The PDK used here is ASAP7 with modified .lib files: the timing, capacitance and power values were changed, while the .lef, .gds and wire RC files are unchanged. All results below are for the modified .lib, and differ from what the original PDK gives.

File: src/rtl/qam_pkg.sv
// qam_pkg: shared constants, carrier tables and symbol-sign helper for the QPSK modulator
package qam_pkg;
    localparam int SAMPLE_W           = 8;
    localparam int SAMPLES_PER_PERIOD = 16;
    localparam int AMPL               = 89;

    // round(AMPL * cos/sin(2*pi*k/16)), k = 0..15
    localparam logic signed [7:0] COS_LUT [SAMPLES_PER_PERIOD] = '{
        8'sd89, 8'sd82, 8'sd63, 8'sd34, 8'sd0, -8'sd34, -8'sd63, -8'sd82,
        -8'sd89, -8'sd82, -8'sd63, -8'sd34, 8'sd0, 8'sd34, 8'sd63, 8'sd82
    };
    localparam logic signed [7:0] SIN_LUT [SAMPLES_PER_PERIOD] = '{
        8'sd0, 8'sd34, 8'sd63, 8'sd82, 8'sd89, 8'sd82, 8'sd63, 8'sd34,
        8'sd0, -8'sd34, -8'sd63, -8'sd82, -8'sd89, -8'sd82, -8'sd63, -8'sd34
    };

    // Symbol bit 0 means +1, 1 means -1; result is widened to 9 bits so the mixer sum cannot wrap.
    function automatic logic signed [8:0] sign_apply(input logic neg, input logic signed [7:0] v);
        logic signed [8:0] w;
        w = {v[7], v};
        return neg ? -w : w;
    endfunction
endpackage

File: src/rtl/carrier_lut.sv
// carrier_lut: combinational phase -> (cos, sin) carrier lookup
//   phase_i : 4-bit carrier phase index
//   cos_o   : signed 8-bit cosine sample
//   sin_o   : signed 8-bit sine sample
module carrier_lut
    import qam_pkg::*;
(
    input  logic [3:0]        phase_i,
    output logic signed [7:0] cos_o,
    output logic signed [7:0] sin_o
);
    assign cos_o = COS_LUT[phase_i];
    assign sin_o = SIN_LUT[phase_i];
endmodule

File: src/rtl/qam4_serial_modulator.sv
// qam4_serial_modulator: 4-QAM baseband modulator, one 8-bit sample per 8-clock frame, shifted out LSB first
//   clk                   : clock, rising edge
//   rst                   : asynchronous active-low reset
//   data_in               : symbol, bit 1 = I sign, bit 0 = Q sign (0 -> +1, 1 -> -1)
//   data_bit_out          : serial sample bit, LSB first
//   data_out_complete_bit : high during bit 7 of every frame
module qam4_serial_modulator
    import qam_pkg::*;
(
    input  logic       clk,
    input  logic       rst,
    input  logic [1:0] data_in,
    output logic       data_bit_out,
    output logic       data_out_complete_bit
);
    logic [2:0]        bit_cnt_q, bit_cnt_d;
    logic [3:0]        phase_q, phase_d;
    logic [7:0]        shreg_q, shreg_d;
    logic              bit_q, bit_d;
    logic              done_q, done_d;
    logic signed [7:0] cos_v, sin_v;
    logic signed [8:0] mix;
    logic              frame_start;

    carrier_lut u_lut (
        .phase_i (phase_q),
        .cos_o   (cos_v),
        .sin_o   (sin_v)
    );

    // |mix| <= 126, so dropping the 9th bit is lossless
    assign mix         = sign_apply(data_in[1], cos_v) + sign_apply(data_in[0], sin_v);
    assign frame_start = bit_cnt_q == 3'd0;

    always_comb begin
        shreg_d   = frame_start ? mix[7:0] : shreg_q;
        bit_d     = frame_start ? mix[0] : shreg_q[bit_cnt_q];
        done_d    = bit_cnt_q == 3'd7;
        bit_cnt_d = bit_cnt_q + 3'd1;
        phase_d   = done_d ? phase_q + 4'd1 : phase_q;
    end

    always_ff @(posedge clk or negedge rst) begin
        if (!rst) begin
            bit_cnt_q <= '0;
            phase_q   <= '0;
            shreg_q   <= '0;
            bit_q     <= 1'b0;
            done_q    <= 1'b0;
        end else begin
            bit_cnt_q <= bit_cnt_d;
            phase_q   <= phase_d;
            shreg_q   <= shreg_d;
            bit_q     <= bit_d;
            done_q    <= done_d;
        end
    end

    assign data_bit_out          = bit_q;
    assign data_out_complete_bit = done_q;
endmodule

File: config.mk
export PLATFORM = asap7
export DESIGN_NAME = qam4_serial_modulator
export DESIGN_NICKNAME = d
export VERILOG_FILES = /design/src/rtl/qam_pkg.sv /design/src/rtl/carrier_lut.sv /design/src/rtl/qam4_serial_modulator.sv
export SDC_FILE = /design/constraint.sdc
export NUM_CORES = 1
export LEC_CHECK = 0
export BUFFER_PORTS_ARGS = -buffer_cell BUFx2_ASAP7_75t_R
export CAP_MARGIN = 10
export CORE_MARGIN = 2
export CORE_UTILIZATION = 40
export CORNER = WC
export DETAILED_ROUTE_END_ITERATION = 6
export GPL_TIMING_DRIVEN = 0
export SLEW_MARGIN = 5
export SYNTH_ARGS = -nofsm -noshare
export SYNTH_HDL_FRONTEND = slang
export SYNTH_SLANG_ARGS = --single-unit
export WC_NLDM_LIB_FILES = /design/modified/asap7sc7p5t_AO_RVT_SS_nldm_211120.lib /design/modified/asap7sc7p5t_INVBUF_RVT_SS_nldm_220122.lib /design/modified/asap7sc7p5t_OA_RVT_SS_nldm_211120.lib /design/modified/asap7sc7p5t_SIMPLE_RVT_SS_nldm_211120.lib /design/modified/asap7sc7p5t_SEQ_RVT_SS_nldm_220123.lib
File: constraint.sdc
# times in ps, capacitances in fF
create_clock -name clk -period 1460 [get_ports clk]
set_input_delay 0 -clock clk [delete_from_list [all_inputs] [get_ports clk]]
set_output_delay 0 -clock clk [all_outputs]
set_load 2 [all_outputs]
File: asap7_excerpts/config.mk
# Excerpt of asap7/config.mk
# The design's config.mk overrides what is set with ?=.
export DONT_USE_CELLS          = *x1p*_ASAP7* *xp*_ASAP7*
export DONT_USE_CELLS          += SDF* ICG*
export IO_PLACER_H             ?= M4
export IO_PLACER_V             ?= M5
export MIN_ROUTING_LAYER       ?= M2
export MIN_CLK_ROUTING_LAYER   ?= M4
export MAX_ROUTING_LAYER       ?= M7
File: asap7_excerpts/tech.lef
# Excerpt of asap7/lef/asap7_tech_1x_201209.lef
LAYER M2
  TYPE ROUTING ;
  DIRECTION HORIZONTAL ;
  WIDTH 0.018 ;
  PITCH 0.045 0.036 ;
END M2
LAYER M3
  TYPE ROUTING ;
  DIRECTION VERTICAL ;
  PITCH 0.036 ;
  WIDTH 0.018 ;
END M3
LAYER M4
  TYPE ROUTING ;
  DIRECTION HORIZONTAL ;
  PITCH 0.048 ;
  WIDTH 0.024 ;
END M4
LAYER M5
  TYPE ROUTING ;
  DIRECTION VERTICAL ;
  PITCH 0.048 ;
  WIDTH 0.024 ;
END M5
LAYER M6
  TYPE ROUTING ;
  DIRECTION HORIZONTAL ;
  PITCH 0.064 ;
  WIDTH 0.032 ;
END M6
LAYER M7
  TYPE ROUTING ;
  DIRECTION VERTICAL ;
  PITCH 0.064 ;
  WIDTH 0.032 ;
  TYPE ROUTING ;
  DIRECTION VERTICAL ;
END M7
# Excerpt of asap7/lef/asap7sc7p5t_28_R_1x_220121a.lef
SITE asap7sc7p5t
  CLASS CORE ;
  SIZE 0.054 BY 0.270 ;
END asap7sc7p5t
File: asap7_excerpts/setRC.tcl
# Excerpt of asap7/setRC.tcl
# kohm/um and fF/um, for estimates until the routed wires are extracted.
set_layer_rc -layer M2 -resistance 4.62311E-02 -capacitance 1.84542E-01
set_layer_rc -layer M3 -resistance 3.63251E-02 -capacitance 1.53955E-01
set_layer_rc -layer M4 -resistance 2.03083E-02 -capacitance 1.89434E-01
set_layer_rc -layer M5 -resistance 1.93005E-02 -capacitance 1.71593E-01
set_layer_rc -layer M6 -resistance 1.18619E-02 -capacitance 1.76146E-01
set_layer_rc -layer M7 -resistance 1.25311E-02 -capacitance 1.47030E-01
set_wire_rc -signal -resistance 3.23151E-02 -capacitance 1.73323E-01
set_wire_rc -clock -resistance 5.13971E-02 -capacitance 1.44549E-01
File: asap7_excerpts/modified/cells.lib
/* Modified .lib (not the original ASAP7 values) */
/* Excerpt of the modified library that the flow read. It holds, for a selection of cell families,
   the type with the most instances after synthesis of the first run. It also covers part of the
   worst setup path after synthesis of the first run. Some of that path's arcs have their delay
   table, with only the index points near the path's slews and loads. Where several tables fit an
   arc's edges, the slowest sets its delay; tables that set no delay on this path are left out. The
   other tables are samples, cut to their first index points. All files have the units and
   conditions of the first. Other cells, attributes and tables are omitted. */
/* /design/modified/asap7sc7p5t_AO_RVT_SS_nldm_211120.lib (modified) */
library (asap7sc7p5t_AO_RVT_SS_nldm_211120) {
  delay_model : table_lookup;
  capacitive_load_unit (1,ff);
  leakage_power_unit : "1pW";
  time_unit : "1ps";
  voltage_unit : "1V";
  nom_voltage : 0.63;
  lu_table_template (delay_template_7x7_x1) {
    variable_1 : input_net_transition;
    variable_2 : total_output_net_capacitance;
  }
  cell (AO21x1_ASAP7_75t_R) {
    area : 0.08748;
    leakage_power () {
      value : 861.608;
    }
    pin (Y) {
      direction : output;
      function : "(A1 * A2) + (B)";
    }
    pin (A1) {
      direction : input;
      capacitance : 0.581392;
      rise_capacitance : 0.581392;
      fall_capacitance : 0.572978;
    }
    pin (A2) {
      direction : input;
      capacitance : 0.596925;
      rise_capacitance : 0.596656;
      fall_capacitance : 0.596925;
    }
    pin (B) {
      direction : input;
      capacitance : 0.597929;
      rise_capacitance : 0.593635;
      fall_capacitance : 0.597929;
    }
  }
  cell (AOI21x1_ASAP7_75t_R) {
    area : 0.11664;
    pin (Y) {
      direction : output;
      function : "(!A1 * !B) + (!A2 * !B)";
      timing () {
        related_pin : "B";
        timing_sense : negative_unate;
        timing_type : combinational;
        when : "(A1 * !A2)";
        cell_fall (delay_template_7x7_x1) {
          index_1 ("20, 40");
          index_2 ("0.36, 0.72, 1.44");
          values ( \
            "24.0768, 27.7315, 33.7824", \
            "32.2241, 37.3729, 45.4836" \
          );
        }
      }
    }
    pin (A1) {
      direction : input;
      capacitance : 1.16328;
      rise_capacitance : 1.15352;
      fall_capacitance : 1.16328;
    }
    pin (A2) {
      direction : input;
      capacitance : 1.00045;
      rise_capacitance : 1.00045;
      fall_capacitance : 0.997906;
    }
    pin (B) {
      direction : input;
      capacitance : 1.20498;
      rise_capacitance : 1.20498;
      fall_capacitance : 1.20259;
    }
  }
}
/* /design/modified/asap7sc7p5t_INVBUF_RVT_SS_nldm_220122.lib (modified) */
library (asap7sc7p5t_INVBUF_RVT_SS_nldm_211120) {
  lu_table_template (delay_template_7x7_x1) {
    variable_1 : input_net_transition;
    variable_2 : total_output_net_capacitance;
  }
  cell (BUFx2_ASAP7_75t_R) {
    area : 0.0729;
    leakage_power () {
      value : 961.809;
    }
    pin (Y) {
      direction : output;
      function : "A";
      timing () {
        related_pin : "A";
        timing_sense : positive_unate;
        timing_type : combinational;
        cell_rise (delay_template_7x7_x1) {
          index_1 ("40, 80, 160");
          index_2 ("5.76, 11.52");
          values ( \
            "86.813, 118.071", \
            "104.398, 135.877", \
            "128.666, 160.334" \
          );
        }
      }
    }
    pin (A) {
      direction : input;
      capacitance : 0.491305;
      rise_capacitance : 0.491305;
      fall_capacitance : 0.491184;
    }
  }
  cell (INVx1_ASAP7_75t_R) {
    area : 0.04374;
    leakage_power () {
      value : 297.006;
    }
    pin (Y) {
      direction : output;
      function : "!A";
      timing () {
        related_pin : "A";
        timing_sense : negative_unate;
        timing_type : combinational;
        cell_rise (delay_template_7x7_x1) {
          index_1 ("80, 160");
          index_2 ("1.44, 2.88, 5.76");
          values ( \
            "65.1627, 90.3624, 127.675", \
            "86.6284, 121.839, 174.16" \
          );
        }
      }
    }
    pin (A) {
      direction : input;
      capacitance : 0.503526;
      rise_capacitance : 0.503526;
      fall_capacitance : 0.502957;
    }
  }
}
/* /design/modified/asap7sc7p5t_OA_RVT_SS_nldm_211120.lib (modified) */
library (asap7sc7p5t_OA_RVT_SS_nldm_211120) {
  lu_table_template (delay_template_7x7_x1) {
    variable_1 : input_net_transition;
    variable_2 : total_output_net_capacitance;
  }
  power_lut_template (power_template_7x7_x1) {
    variable_1 : input_transition_time;
    variable_2 : total_output_net_capacitance;
  }
  cell (OA211x2_ASAP7_75t_R) {
    area : 0.11664;
    leakage_power () {
      value : 1593.75;
    }
    pin (Y) {
      direction : output;
      function : "(A1 * B * C) + (A2 * B * C)";
      internal_power () {
        related_pin : "C";
        when : "(!A1 * A2 * B)";
        rise_power (power_template_7x7_x1) {
          index_1 ("5, 10, 20");
          index_2 ("1.44, 2.88, 5.76");
          values ( \
            "0.14853, 0.152422, 0.157957", \
            "0.147832, 0.151735, 0.157321", \
            "0.146602, 0.150816, 0.156323" \
          );
        }
      }
    }
    pin (A1) {
      direction : input;
      capacitance : 0.529446;
      rise_capacitance : 0.526563;
      fall_capacitance : 0.529446;
    }
    pin (A2) {
      direction : input;
      capacitance : 0.563242;
      rise_capacitance : 0.563242;
      fall_capacitance : 0.562715;
    }
    pin (B) {
      direction : input;
      capacitance : 0.426982;
      rise_capacitance : 0.426982;
      fall_capacitance : 0.421124;
    }
    pin (C) {
      direction : input;
      capacitance : 0.438933;
      rise_capacitance : 0.438933;
      fall_capacitance : 0.430875;
    }
  }
  cell (OA21x2_ASAP7_75t_R) {
    area : 0.10206;
    pin (Y) {
      direction : output;
      function : "(A1 * B) + (A2 * B)";
      timing () {
        related_pin : "B";
        timing_sense : positive_unate;
        timing_type : combinational;
        when : "(A1 * !A2)";
        cell_rise (delay_template_7x7_x1) {
          index_1 ("10, 20, 40");
          index_2 ("1.44, 2.88");
          values ( \
            "42.8834, 50.4587", \
            "46.1618, 53.7517", \
            "52.6456, 60.231" \
          );
        }
      }
    }
    pin (A1) {
      direction : input;
      capacitance : 0.600216;
      rise_capacitance : 0.594747;
      fall_capacitance : 0.600216;
    }
    pin (A2) {
      direction : input;
      capacitance : 0.635221;
      rise_capacitance : 0.635221;
      fall_capacitance : 0.63431;
    }
    pin (B) {
      direction : input;
      capacitance : 0.621981;
      rise_capacitance : 0.621981;
      fall_capacitance : 0.61489;
    }
  }
}
/* /design/modified/asap7sc7p5t_SIMPLE_RVT_SS_nldm_211120.lib (modified) */
library (asap7sc7p5t_SIMPLE_RVT_SS_nldm_211120) {
  lu_table_template (delay_template_7x7_x1) {
    variable_1 : input_net_transition;
    variable_2 : total_output_net_capacitance;
  }
  power_lut_template (power_template_7x7_x1) {
    variable_1 : input_transition_time;
    variable_2 : total_output_net_capacitance;
  }
  cell (AND3x1_ASAP7_75t_R) {
    area : 0.08748;
    leakage_power () {
      value : 1085.62;
    }
    pin (Y) {
      direction : output;
      function : "(A * B * C)";
      timing () {
        related_pin : "A";
        timing_sense : positive_unate;
        timing_type : combinational;
        cell_rise (delay_template_7x7_x1) {
          index_1 ("40, 80, 160");
          index_2 ("0.72, 1.44");
          values ( \
            "53.2288, 60.6015", \
            "64.5802, 72.1545", \
            "80.9002, 88.671" \
          );
        }
      }
    }
    pin (A) {
      direction : input;
      capacitance : 0.641942;
      rise_capacitance : 0.640044;
      fall_capacitance : 0.641942;
    }
    pin (B) {
      direction : input;
      capacitance : 0.598026;
      rise_capacitance : 0.598026;
      fall_capacitance : 0.587321;
    }
    pin (C) {
      direction : input;
      capacitance : 0.597101;
      rise_capacitance : 0.597101;
      fall_capacitance : 0.584328;
    }
  }
  cell (NAND2x1_ASAP7_75t_R) {
    area : 0.08748;
    leakage_power () {
      value : 499.751;
    }
    pin (Y) {
      direction : output;
      function : "(!A) + (!B)";
      timing () {
        related_pin : "A";
        timing_sense : negative_unate;
        timing_type : combinational;
        cell_rise (delay_template_7x7_x1) {
          index_1 ("5, 10");
          index_2 ("0.72, 1.44, 2.88");
          values ( \
            "15.851, 20.8772, 30.7176", \
            "17.5921, 22.6614, 32.5428" \
          );
        }
      }
    }
    pin (A) {
      direction : input;
      capacitance : 0.82316;
      rise_capacitance : 0.82316;
      fall_capacitance : 0.794254;
    }
    pin (B) {
      direction : input;
      capacitance : 0.822755;
      rise_capacitance : 0.822673;
      fall_capacitance : 0.822755;
    }
  }
  cell (NOR2x1_ASAP7_75t_R) {
    area : 0.08748;
    leakage_power () {
      value : 541.012;
    }
    pin (Y) {
      direction : output;
      function : "(!A * !B)";
      timing () {
        related_pin : "A";
        timing_sense : negative_unate;
        timing_type : combinational;
        cell_rise (delay_template_7x7_x1) {
          index_1 ("5, 10");
          index_2 ("0.72, 1.44, 2.88");
          values ( \
            "27.0527, 36.0739, 53.9194", \
            "30.219, 39.3071, 57.2259" \
          );
        }
      }
    }
    pin (A) {
      direction : input;
      capacitance : 0.940205;
      rise_capacitance : 0.913092;
      fall_capacitance : 0.940205;
    }
    pin (B) {
      direction : input;
      capacitance : 0.955654;
      rise_capacitance : 0.955654;
      fall_capacitance : 0.953931;
    }
  }
  cell (OR3x1_ASAP7_75t_R) {
    area : 0.08748;
    leakage_power () {
      value : 468.679;
    }
    pin (Y) {
      direction : output;
      function : "(A) + (B) + (C)";
      timing () {
        related_pin : "A";
        timing_sense : positive_unate;
        timing_type : combinational;
        cell_rise (delay_template_7x7_x1) {
          index_1 ("5, 10");
          index_2 ("0.72, 1.44");
          values ( \
            "24.641, 30.8835", \
            "26.8749, 33.148" \
          );
        }
      }
      internal_power () {
        related_pin : "C";
        rise_power (power_template_7x7_x1) {
          index_1 ("5, 10, 20");
          index_2 ("0.72, 1.44, 2.88");
          values ( \
            "0.0897727, 0.0929926, 0.0955325", \
            "0.0879784, 0.0911993, 0.09391", \
            "0.0835778, 0.086289, 0.0891469" \
          );
        }
      }
    }
    pin (A) {
      direction : input;
      capacitance : 0.576638;
      rise_capacitance : 0.576638;
      fall_capacitance : 0.575861;
    }
    pin (B) {
      direction : input;
      capacitance : 0.536448;
      rise_capacitance : 0.529524;
      fall_capacitance : 0.536448;
    }
    pin (C) {
      direction : input;
      capacitance : 0.536995;
      rise_capacitance : 0.527614;
      fall_capacitance : 0.536995;
    }
  }
  cell (TIEHIx1_ASAP7_75t_R) {
    area : 0.04374;
    leakage_power () {
      value : 0.609401;
    }
    pin (H) {
      direction : output;
      function : "1";
    }
  }
  cell (XNOR2x2_ASAP7_75t_R) {
    area : 0.16038;
    leakage_power () {
      value : 1705.58;
    }
    pin (Y) {
      direction : output;
      function : "(A * B) + (!A * !B)";
      timing () {
        related_pin : "A";
        timing_sense : positive_unate;
        timing_type : combinational;
        when : "B";
        cell_rise (delay_template_7x7_x1) {
          index_1 ("5, 10, 20");
          index_2 ("1.44, 2.88");
          values ( \
            "41.2492, 48.8617", \
            "42.961, 50.5763", \
            "46.335, 53.9363" \
          );
        }
      }
    }
    pin (A) {
      direction : input;
      capacitance : 0.911213;
      rise_capacitance : 0.910391;
      fall_capacitance : 0.911213;
    }
    pin (B) {
      direction : input;
      capacitance : 0.867379;
      rise_capacitance : 0.867379;
      fall_capacitance : 0.781384;
    }
  }
}
/* /design/modified/asap7sc7p5t_SEQ_RVT_SS_nldm_220123.lib (modified) */
library (asap7sc7p5t_SEQ_RVT_SS_nldm_220123) {
  lu_table_template (delay_template_7x7) {
    variable_1 : input_net_transition;
    variable_2 : total_output_net_capacitance;
  }
  power_lut_template (passive_power_template_7x1) {
    variable_1 : input_transition_time;
  }
  cell (DFFASRHQNx1_ASAP7_75t_R) {
    area : 0.37908;
    leakage_power () {
      value : 2122.33;
    }
    pin (QN) {
      direction : output;
      function : "IQN";
      timing () {
        related_pin : "CLK";
        timing_sense : non_unate;
        timing_type : rising_edge;
        cell_fall (delay_template_7x7) {
          index_1 ("5, 10, 20");
          index_2 ("2.88, 5.76");
          values ( \
            "128.829, 154.311", \
            "131.13, 156.595", \
            "135.697, 161.173" \
          );
        }
      }
    }
    pin (CLK) {
      direction : input;
      capacitance : 0.507759;
      rise_capacitance : 0.507759;
      fall_capacitance : 0.507073;
      internal_power () {
        when : "(!D * !RESETN * !SETN * !QN)";
        rise_power (passive_power_template_7x1) {
          index_1 ("5, 10");
          values ( \
            "0.244108, 0.2423" \
          );
        }
      }
    }
    pin (D) {
      direction : input;
      capacitance : 0.617539;
      rise_capacitance : 0.617539;
      fall_capacitance : 0.610381;
    }
    pin (RESETN) {
      direction : input;
      capacitance : 0.823709;
      rise_capacitance : 0.823709;
      fall_capacitance : 0.820247;
    }
    pin (SETN) {
      direction : input;
      capacitance : 1.2009;
      rise_capacitance : 1.2009;
      fall_capacitance : 1.2003;
    }
    ff (IQN,IQNN) {
      clear : "!SETN";
      clocked_on : "CLK";
      next_state : "!D";
      preset : "!RESETN";
    }
  }
}
# results with the modified .lib
# After elaboration in Yosys (flattened, before gate mapping)
# Memories as Yosys holds them, arrays and structs flattened.
# Index checks and enable logic that the tools add are counted.
# totals
register_bits	17
mem_bits_ro	256
inputBits	4
output_inout_bits	2
n_memories	2
# memory_table
memory	words	word_bits	rd	rd_clocked_by_memory_dff	write_ports	line	text
(no name shown)	16	8	1	0	0	carrier_lut.sv:12	assign cos_o = COS_LUT[phase_i];
(no name shown)	16	8	1	0	0	carrier_lut.sv:13	assign sin_o = SIN_LUT[phase_i];
# op_classes
n_addsub	5
magnitude_cmp	2
eq_ne	1
n_mux	9
bitwise	1
n_reduce_logical	1
# ops
cell	n
8-bit two-way mux	6
8-bit negation	2
8-bit adder	1
5-bit >= comparator (second input constant)	1
4-bit inverter with 5-bit output	1
4-bit by 1-bit adder with 4-bit output (second input constant)	1
3-bit by 4-bit < comparator with 1-bit output (second input constant)	1
3-bit by 1-bit adder with 3-bit output (second input constant)	1
1-bit binary-select mux with 3-bit select	1
3-bit equality test (second input constant)	1
3-bit zero test	1
1-bit two-way mux	2

# Logic depth before layout (Yosys ltp)
# Gate-level depths: netlist of the first run.
# logic_depth
word_depth	8
mapped_depth	8
mapped_depth_nobuf	6

# Modules after synthesis
# Synthesis of the first run repeated with hierarchy kept, for this count alone.
# hier_totals
cells_unflattened	203
area_unflattened_um2	27.031
# modules_own_cells
module	instances	cells_per_inst	area_per_inst_um2	seq_area_each_um2
qam4_serial_modulator	1	148	20.966	6.065
carrier_lut	1	55	6.065	0.000

# Least setup slack after synthesis of the first run
# OpenSTA, ideal clock, no wires.
# synth_timing
path_kind	reg2reg
startpoint	reg phase_q[0]
endpoint	reg shreg_q[5]
t_arrival_ps	588.3
path_slack_ps	814.3
path_stages_with_launch	8
n_path_buf	1
cell_sequence	DFFASRHQNx1 > INVx1 > BUFx2 > AND3x1 > OA21x2 > AOI21x1 > OA211x2 > AOI22x1
# synth_via
elab_chain_cells	7
word_cells_on_any_way	12
cone_classes	add/sub (3); mux (6); bitwise (1); memory (2)
# synth_rtl
item	line	text
from (decl)	qam4_serial_modulator.sv:17	logic [3:0] phase_q, phase_d;
from (signal assigned)	qam4_serial_modulator.sv:52	phase_q <= phase_d;
4-bit inverter with 5-bit output (not written as such) (*)	carrier_lut.sv:12, carrier_lut.sv:13	
memory read 16 x 8 bit, on equally long branches	--	
8-bit two-way mux, on equally long branches (2 in a row)	carrier_lut.sv:12, carrier_lut.sv:13	
8-bit negation	qam_pkg.sv:21	return neg ? -w : w;
8-bit two-way mux	qam_pkg.sv:21	
8-bit adder (*)	qam4_serial_modulator.sv:32	assign mix = sign_apply(data_in[1], cos_v) + sign_apply(data_in[0], sin_v);
to (signal assigned)	qam4_serial_modulator.sv:53	shreg_q <= shreg_d;
to (decl)	qam4_serial_modulator.sv:18	logic [7:0] shreg_q, shreg_d;
# Every way passes the cells marked *; elsewhere a longest branch is shown, timed or not. The select of a mux whose other input is x is not followed.
# A chain may end at the register's enable or synchronous reset.

# Final worst setup path of the first run
# Same ends and word-level chain as after synthesis.

# Cells and area after synthesis of the first run, for the excerpt's cell types
# synth_cells_by_type
cell	n	total_area_um2
DFFASRHQNx1	16	6.065
INVx1	15	0.656
OR3x1	14	1.225
NAND2x1	13	1.137
OA211x2	11	1.283
AO21x1	9	0.787
OA21x2	8	0.816
AND3x1	8	0.700
BUFx2	8	0.583
XNOR2x2	6	0.962
NOR2x1	5	0.437
AOI21x1	3	0.350
TIEHIx1	1	0.044
types not in the excerpt (17)	38	4.724
total	155	19.770

# Cell delays on the worst setup path before layout of the first run
# OpenSTA, ideal clock, no wires.
# synth_path_start
path_kind	reg2reg
launch_clk_at_ps	0.0
# synth_path_arcs
cell	pins	edges	input_slew_ps	load_cap_fF	arc_delay_ps	t_out_ps
DFFASRHQNx1	CLK to QN	rise to fall	0.0	3.36	130.8	130.8
INVx1	A to Y	fall to rise	80.1	1.65	69.0	199.8
BUFx2	A to Y	rise to rise	82.9	6.71	110.5	310.2
AND3x1	A to Y	rise to rise	91.0	1.17	71.6	381.8
OA21x2	B to Y	rise to rise	35.7	1.20	50.0	431.8
AOI21x1	B to Y	rise to fall	23.4	0.42	26.1	457.9
OA211x2	B to Y	fall to fall	44.8	1.17	85.5	543.4
AOI22x1	B2 to Y	fall to rise	30.6	0.62	44.9	588.3
# synth_path_end
t_arrival_ps	588.3
t_required_ps	1402.6
path_slack_ps	814.3

# results with the modified .lib
==> reports/metrics.cfg, run 1 <==
[clocking]
cts-root-buf=BUFx2
clk_path_buf_depth=2
cts_tree=done
post-cts-setup-buffers=0
clk_pin_slew_worst_paths_ps=81
clk_latency_ps=118
htree_num_levels=1
cts_sinks=16
cts_buffers=3

[routing]
num_vias=1447
drt_iter0_markers=20
drc_errors=0
first_pass_iters=3
wl_per_cell_um=1.612
viasPerCell=6.237
wl_um=374
ant_nets=0

[floorplanning]
io_pins=6
dieHeight_um=11.03
core_area_um2=47.02
die_w_um=11.03
rows=25
start_util=0.4205
die-area_um2=121.7

[sta]
setup_tns_ps=0
slew_headroom=0.3652
min_period_ps=717.9
hold_viol_final=0
drv_slew=0
timing.final.crit_share=0.4917
grt_setup_unrepaired=false
setup_violations=0
fmax_mhz=1393
finalClockSkew_ps=11.64
tightest_slew_ps=203.1

[yosys]
syn_inst=155
netlist-cell-type-count=30
synthesis.area_um2=19.77
yosysTopAreaCellShare=0.3068
ys_seq_elements=16
synth_area_leaders=DFFASRHQNx1 (31%), OA211x2 (6.5%), OR3x1 (6.2%)
synth_common_cells=DFFASRHQNx1 (16), INVx1 (15), OR3x1 (14)
synth_most_common_cell=DFFASRHQNx1
synth-main-ff-cell=DFFASRHQNx1
postSynthAreaPerCell_um2=0.1275
ys_warn_count=1
async_reset_ff_frac=1.000
yosys.area.top_type=DFFASRHQNx1
seq_area_frac_synth=0.3068

[place]
hpwlAfterDp_um=289.4
place_area_um2=22.25
io_buffers=5
gp_congestion=0.5099

[worst_setup_path]
r2r_start=phase_q[0]$_DFFE_PN0P_
cp_max_fo=10
slowest_delay_ps=167
worst_setup_path_end_kind=register
arrival_ps=790
start_kind=register
crit_slowest_cell=DFFASRHQNx1
crit_chain=INVx1, BUFx2, AND3x1, OA21x2, AOI21x1, OA211x2, AOI22x1
crit_type=reg2reg
crit_start=phase_q[0]$_DFFE_PN0P_
critPathRequiredTime_ps=1532

[pwr]
sw_frac_of_total=0.3123
vdd_drop_max_mv=0.2507
pwr_density_cell_mw_per_mm2=841.7
p_sw_uw=5.979
intPower_uw=13.03
power_frac_comb=0.241
seqPwrFrac=0.481
clkPwrFrac=0.278
power_leakage_uw=0.1358

[layout]
n_antenna_cell=0
drive_gt1_frac=0.3407
nets=187
stdcell_area_um2=22.74
area.growth.synth_to_final_pct=15.05

[global_route]
grt-ovfl-total=0
grt_use_total=0.03833
grt_pass1_wl_um=622
grt_pass1_vias=1294
grt_max_degree=17

[run_status]
status=finished, final reports clean

[job]
maxCapViolCount=0

[worst_hold_path]
hold_path_class=in2async

[power by group through the flow]
| stage | sequential (uW) | clock, uW | combinational, uW |
|---|---|---|---|
| 5_1_grt | 9.26 | 5.91 | 4.86 |
| 2_1_floorplan | 9.41 | 0 | 3.80 |
| 4_1_cts | 9.22 | 5.49 | 4.61 |
| 6_report | 9.20 | 5.32 | 4.62 |
| 3_3_place_gp | 9.46 | 0 | 4.46 |
| 3_5_place_dp | 9.48 | 0 | 4.49 |
[final cells by class]
type	instances	area, um^2
plain buffers	13	1.137
clock buffers	3	0.2187
clock inverters	1	0.05832
fillers	268	24.28
inverters	16	0.7144
multi-input cells	109	11.81
flip-flops and latches	16	6.065
well taps	50	1.458
tie cells	16	0.6998
repair buffers	8	0.5832
[path summary, 6_finish.rpt]
| check | end | slack, ps | depth (start not counted) |
|---|---|---|---|
| min in group clk | shreg_q[2]$_DFFE_PN0P_ | 65 | 6 |
| worst max-delay path | shreg_q[5]$_DFFE_PN0P_ | 742 | 7 |
| worst max register to register | shreg_q[5]$_DFFE_PN0P_ | 742 | 7 |
| worst min-delay path | shreg_q[2]$_DFFE_PN0P_ | 33 | 4 |
| max in group asynchronous | data_bit_out$_DFF_PN0_ | 1367 | 4 |
| worst min register to register | bit_cnt_q[0]$_DFF_PN0_ | 97 | 0 |
[registers in the layout, summed over array words and instances, names as in the netlist]
register	flops
bit_cnt_q	3
data_bit_out	1
data_out_complete_bit	1
phase_q	4
shreg_q	7
[per-stage QoR]
step	hold WS [ps]	power (uW)	utilization	instances	setup WS (ps)
final	32.94	19.15	0.4837	232	742.1
after global routing	31.78	20.03	0.4837	232	715.2
after CTS	32.25	19.33	0.4837	232	739.5
after detailed placement	52.13	13.97	0.4732	225	758.9
after global placement	50.75	13.92	0.4732	225	764.9
after floorplan	-35.03	13.21	-	170	814.3
[routing by layer]
| metal | vias to the layer above | wire [um] | track usage |
|---|---|---|---|
| M2 | 816 | 152 | 0.08777 |
| M3 | 65 | 192 | 0.07843 |
| M4 | 3 | 27 | 0.01305 |
| M6 | 0 | 0 | 0 |
| M7 | - | 0 | 0 |
| M5 | 0 | 2 | 0.005028 |
| M1 | 563 | - | - |
[cells by family after synthesis]
group	count (synthesis)	share of synthesized area
other	1	0.002212
AO/OA/AOI/OAI	44	0.2500
XOR/XNOR	12	0.09956
flip-flops	16	0.3068
buffers and inverters	29	0.09366
AND/OR/NAND/NOR	53	0.2478
[critical path: cells and delay by family (launching register included)]
family | cells | cell delay (ps)
flops | 1 | 167
compound gates | 4 | 218
buf+inv | 2 | 205
simple gates | 1 | 81
[what timing repair did]
item	4_1_cts	5_1_grt
hold buffers	3	0
resized for setup	0	0
hold endpoints to repair	16	0
[placed cells by master, fill, tap and decap left out, types with 3 or more instances in the layout]
| master | n |
|---|---|
| INVx1 | 15 |
| NAND2x1 | 13 |
| OR4x1 | 3 |
| XOR2x2 | 3 |
| BUFx2 | 19 |
| NOR2x1 | 5 |
| AO21x1 | 9 |
| DFFASRHQNx1 | 16 |
| OA21x2 | 8 |
| AND2x2 | 4 |
| AND3x1 | 8 |
| OAI21x1 | 4 |
| XNOR2x2 | 6 |
| TIEHIx1 | 16 |
| OR2x2 | 3 |
| BUFx3 | 3 |
| OAI22x1 | 3 |
| AOI21x1 | 3 |
| OA211x2 | 11 |
| OR3x1 | 14 |
No activity file was read; power rests on OpenSTA's default activity.
==> run 2: changes to the inputs <==
==> constraint.sdc (replaced) <==
# times in ps, capacitances in fF
create_clock -name clk -period 650 [get_ports clk]
set_input_delay 0 -clock clk [delete_from_list [all_inputs] [get_ports clk]]
set_output_delay 0 -clock clk [all_outputs]
set_load 2 [all_outputs]
# results with the modified .lib
==> run 2 against run 1 <==
Net effect:
- the flow now finishes with violations (negative setup slack)
- critical path depth did not move
- count of clock-buffer cells in the layout unchanged
- clock power rose by 130%
- via count is 4.7% higher
- clock skew fell by 1.2 ps
- sequential share of layout area shrank 0.78 points
- cell count is 2.6% higher
- die area unchanged
- worst setup slack lost 740 ps
- maximum frequency increased by 10%
==> reports/metrics.cfg, run 2 (synthesis results as in run 1) <==
[worst_setup_path]
cp_max_fo=7
rr_endpoint=shreg_q[6]$_DFFE_PN0P_
critPathRequiredTime_ps=771
r2r_start=phase_q[3]$_DFFE_PN0P_
slowest_delay_ps=135
arrival_ps=771
reg2reg_slack_ps=-0.3
cp_top_family=compound AO/OA/AOI/OAI gates
crit_type=reg2reg
start_kind=register
r2r_cells=7
crit_chain=BUFx6f, XOR2x1, OR3x1, OA211x2, AO21x1, AO221x1, OA21x2
path_buf_inv=1
worst_setup_path_end_kind=register
crit_slowest_cell=DFFASRHQNx1

[sta]
drv_slew=0
grt_setup_unrepaired=true
setup_violations=1
whs_ps=32.63
worst_slack_ps=-0.2846
tightest_slew_ps=202.9
min_period_ps=650.3
hold_viol_final=0
slew_headroom=0.3659
fmax_mhz=1538
timing.final.crit_share=1.000
finalClockSkew_ps=10.42

[global_route]
grt_pass1_vias=1318
grt_use_total=0.03850
grt_pass1_wl_um=626
grt-ovfl-total=0
grt_max_degree=17

[pwr]
pwr_density_cell_mw_per_mm2=1848
vdd_drop_max_mv=0.5620
power_leakage_uw=0.1466
fin_total_pwr_uw=43.29

[clocking]
cts_tree=done
cts_sinks=16
htree_num_levels=1
clk_latency_ps=117
cts-root-buf=BUFx2
clk_pin_slew_worst_paths_ps=80
cts_buffers=3
clk_path_buf_depth=2

[worst_hold_path]
hold_path_class=in2async

[floorplanning]
start_util=0.4205
die-area_um2=121.7
core_area_um2=47.02
rows=25
io_pins=6
dieHeight_um=11.03
die_w_um=11.03

[routing]
wl_um=381
num_vias=1515
first_pass_iters=3
wl_per_cell_um=1.601
drt_iter0_markers=9
ant_nets=0
wl_m4_um=24
viasPerCell=6.366
drt-m2-wl_um=159
wl_m3_um=194
drc_errors=0
dr.max_layer_used=M5

[place]
hpwlAfterDp_um=289.4
io_buffers=5
gp_congestion=0.5099
place_area_um2=22.25

[layout]
drive_gt1_frac=0.3670
mostFrequentLayoutCells=BUFx2 (18), DFFASRHQNx1 (16), TIEHIx1 (16), INVx1 (14), OR3x1 (14)
largest_reg_flops=7
nets=193
stdcell_area_um2=23.43
multi_input_area_um2=11.81
seq_area_um2=6.065
layout_commonest_cell=BUFx2
fillers=265
area.growth.synth_to_final_pct=18.51
top_regs=shreg_q (7), phase_q (4), bit_cnt_q (3)
top_register=shreg_q
n_antenna_cell=0

[run_status]
violations=negative setup slack
status=finished, violations left

[job]
maxCapViolCount=0

==> run 2: through the flow <==
stage	setup TNS [ps]	setup WS, ps	std cells	utilization
6_report	-0.2846	-0.2846	238	0.4983
5_1_grt	-40.19	-15.09	238	0.4983
4_1_cts	-5.239	-5.239	237	0.4961
3_5_place_dp	-65.93	-51.10	225	0.4732
3_3_place_gp	-58.83	-45.13	225	0.4732
2_1_floorplan	0	4.291	170	-
==> run 2: worst max-delay path by stage <==
stage,from,endpoint,slack [ps],depth (start not counted)
floorplan,phase_q[0]$_DFFE_PN0P_,shreg_q[5]$_DFFE_PN0P_,4,7
global placement,phase_q[0]$_DFFE_PN0P_,shreg_q[5]$_DFFE_PN0P_,-45,7
detailed placement,phase_q[0]$_DFFE_PN0P_,shreg_q[5]$_DFFE_PN0P_,-51,7
CTS,phase_q[3]$_DFFE_PN0P_,shreg_q[6]$_DFFE_PN0P_,-5,7
global route,phase_q[3]$_DFFE_PN0P_,shreg_q[6]$_DFFE_PN0P_,-15,7
finish,phase_q[3]$_DFFE_PN0P_,shreg_q[6]$_DFFE_PN0P_,-0.3,7
==> run 2: final cells by class <==
cell class	instances	share of cell area
Timing Repair Buffer	14	0.04978
Clock inverter	1	0.002489
Buffer	13	0.05165
Multi-Input combinational cell	109	0.5040
Clock buffer	3	0.009334
Sequential cell	16	0.2589
Tap cell	50	0.06223
Tie cell	16	0.02987
Inverter	16	0.03174
==> run 2: layer usage <==
metal / up-vias / global-route usage
M1: 576 / -
M2: 865 / 0.08863
M3: 69 / 0.07843
M4: 5 / 0.01305
M5: 0 / 0.005028
M6: 0 / 0
M7: - / 0
==> run 2: tightest hold or removal path, cell delays in order <==
cell and delay (ps):
BUFx2 32, BUFx2 42, BUFx2 44, BUFx2 115
==> run 2: timing repair <==
action	4_1_cts	5_1_grt
pin swaps	5	4
hold endpoints to repair	16	0
setup buffers	5	1
endpoints found under the setup margin	3	5
resized for setup	4	1
hold buffers	3	0
==> run 2: power breakdown <==
| part | switching [uW] | internal [uW] |
|---|---|---|
| clock network | 7.75 | 4.29 |
| registers | 0.766 | 19.9 |
| logic | 5.08 | 5.38 |
| total | 13.6 | 29.5 |
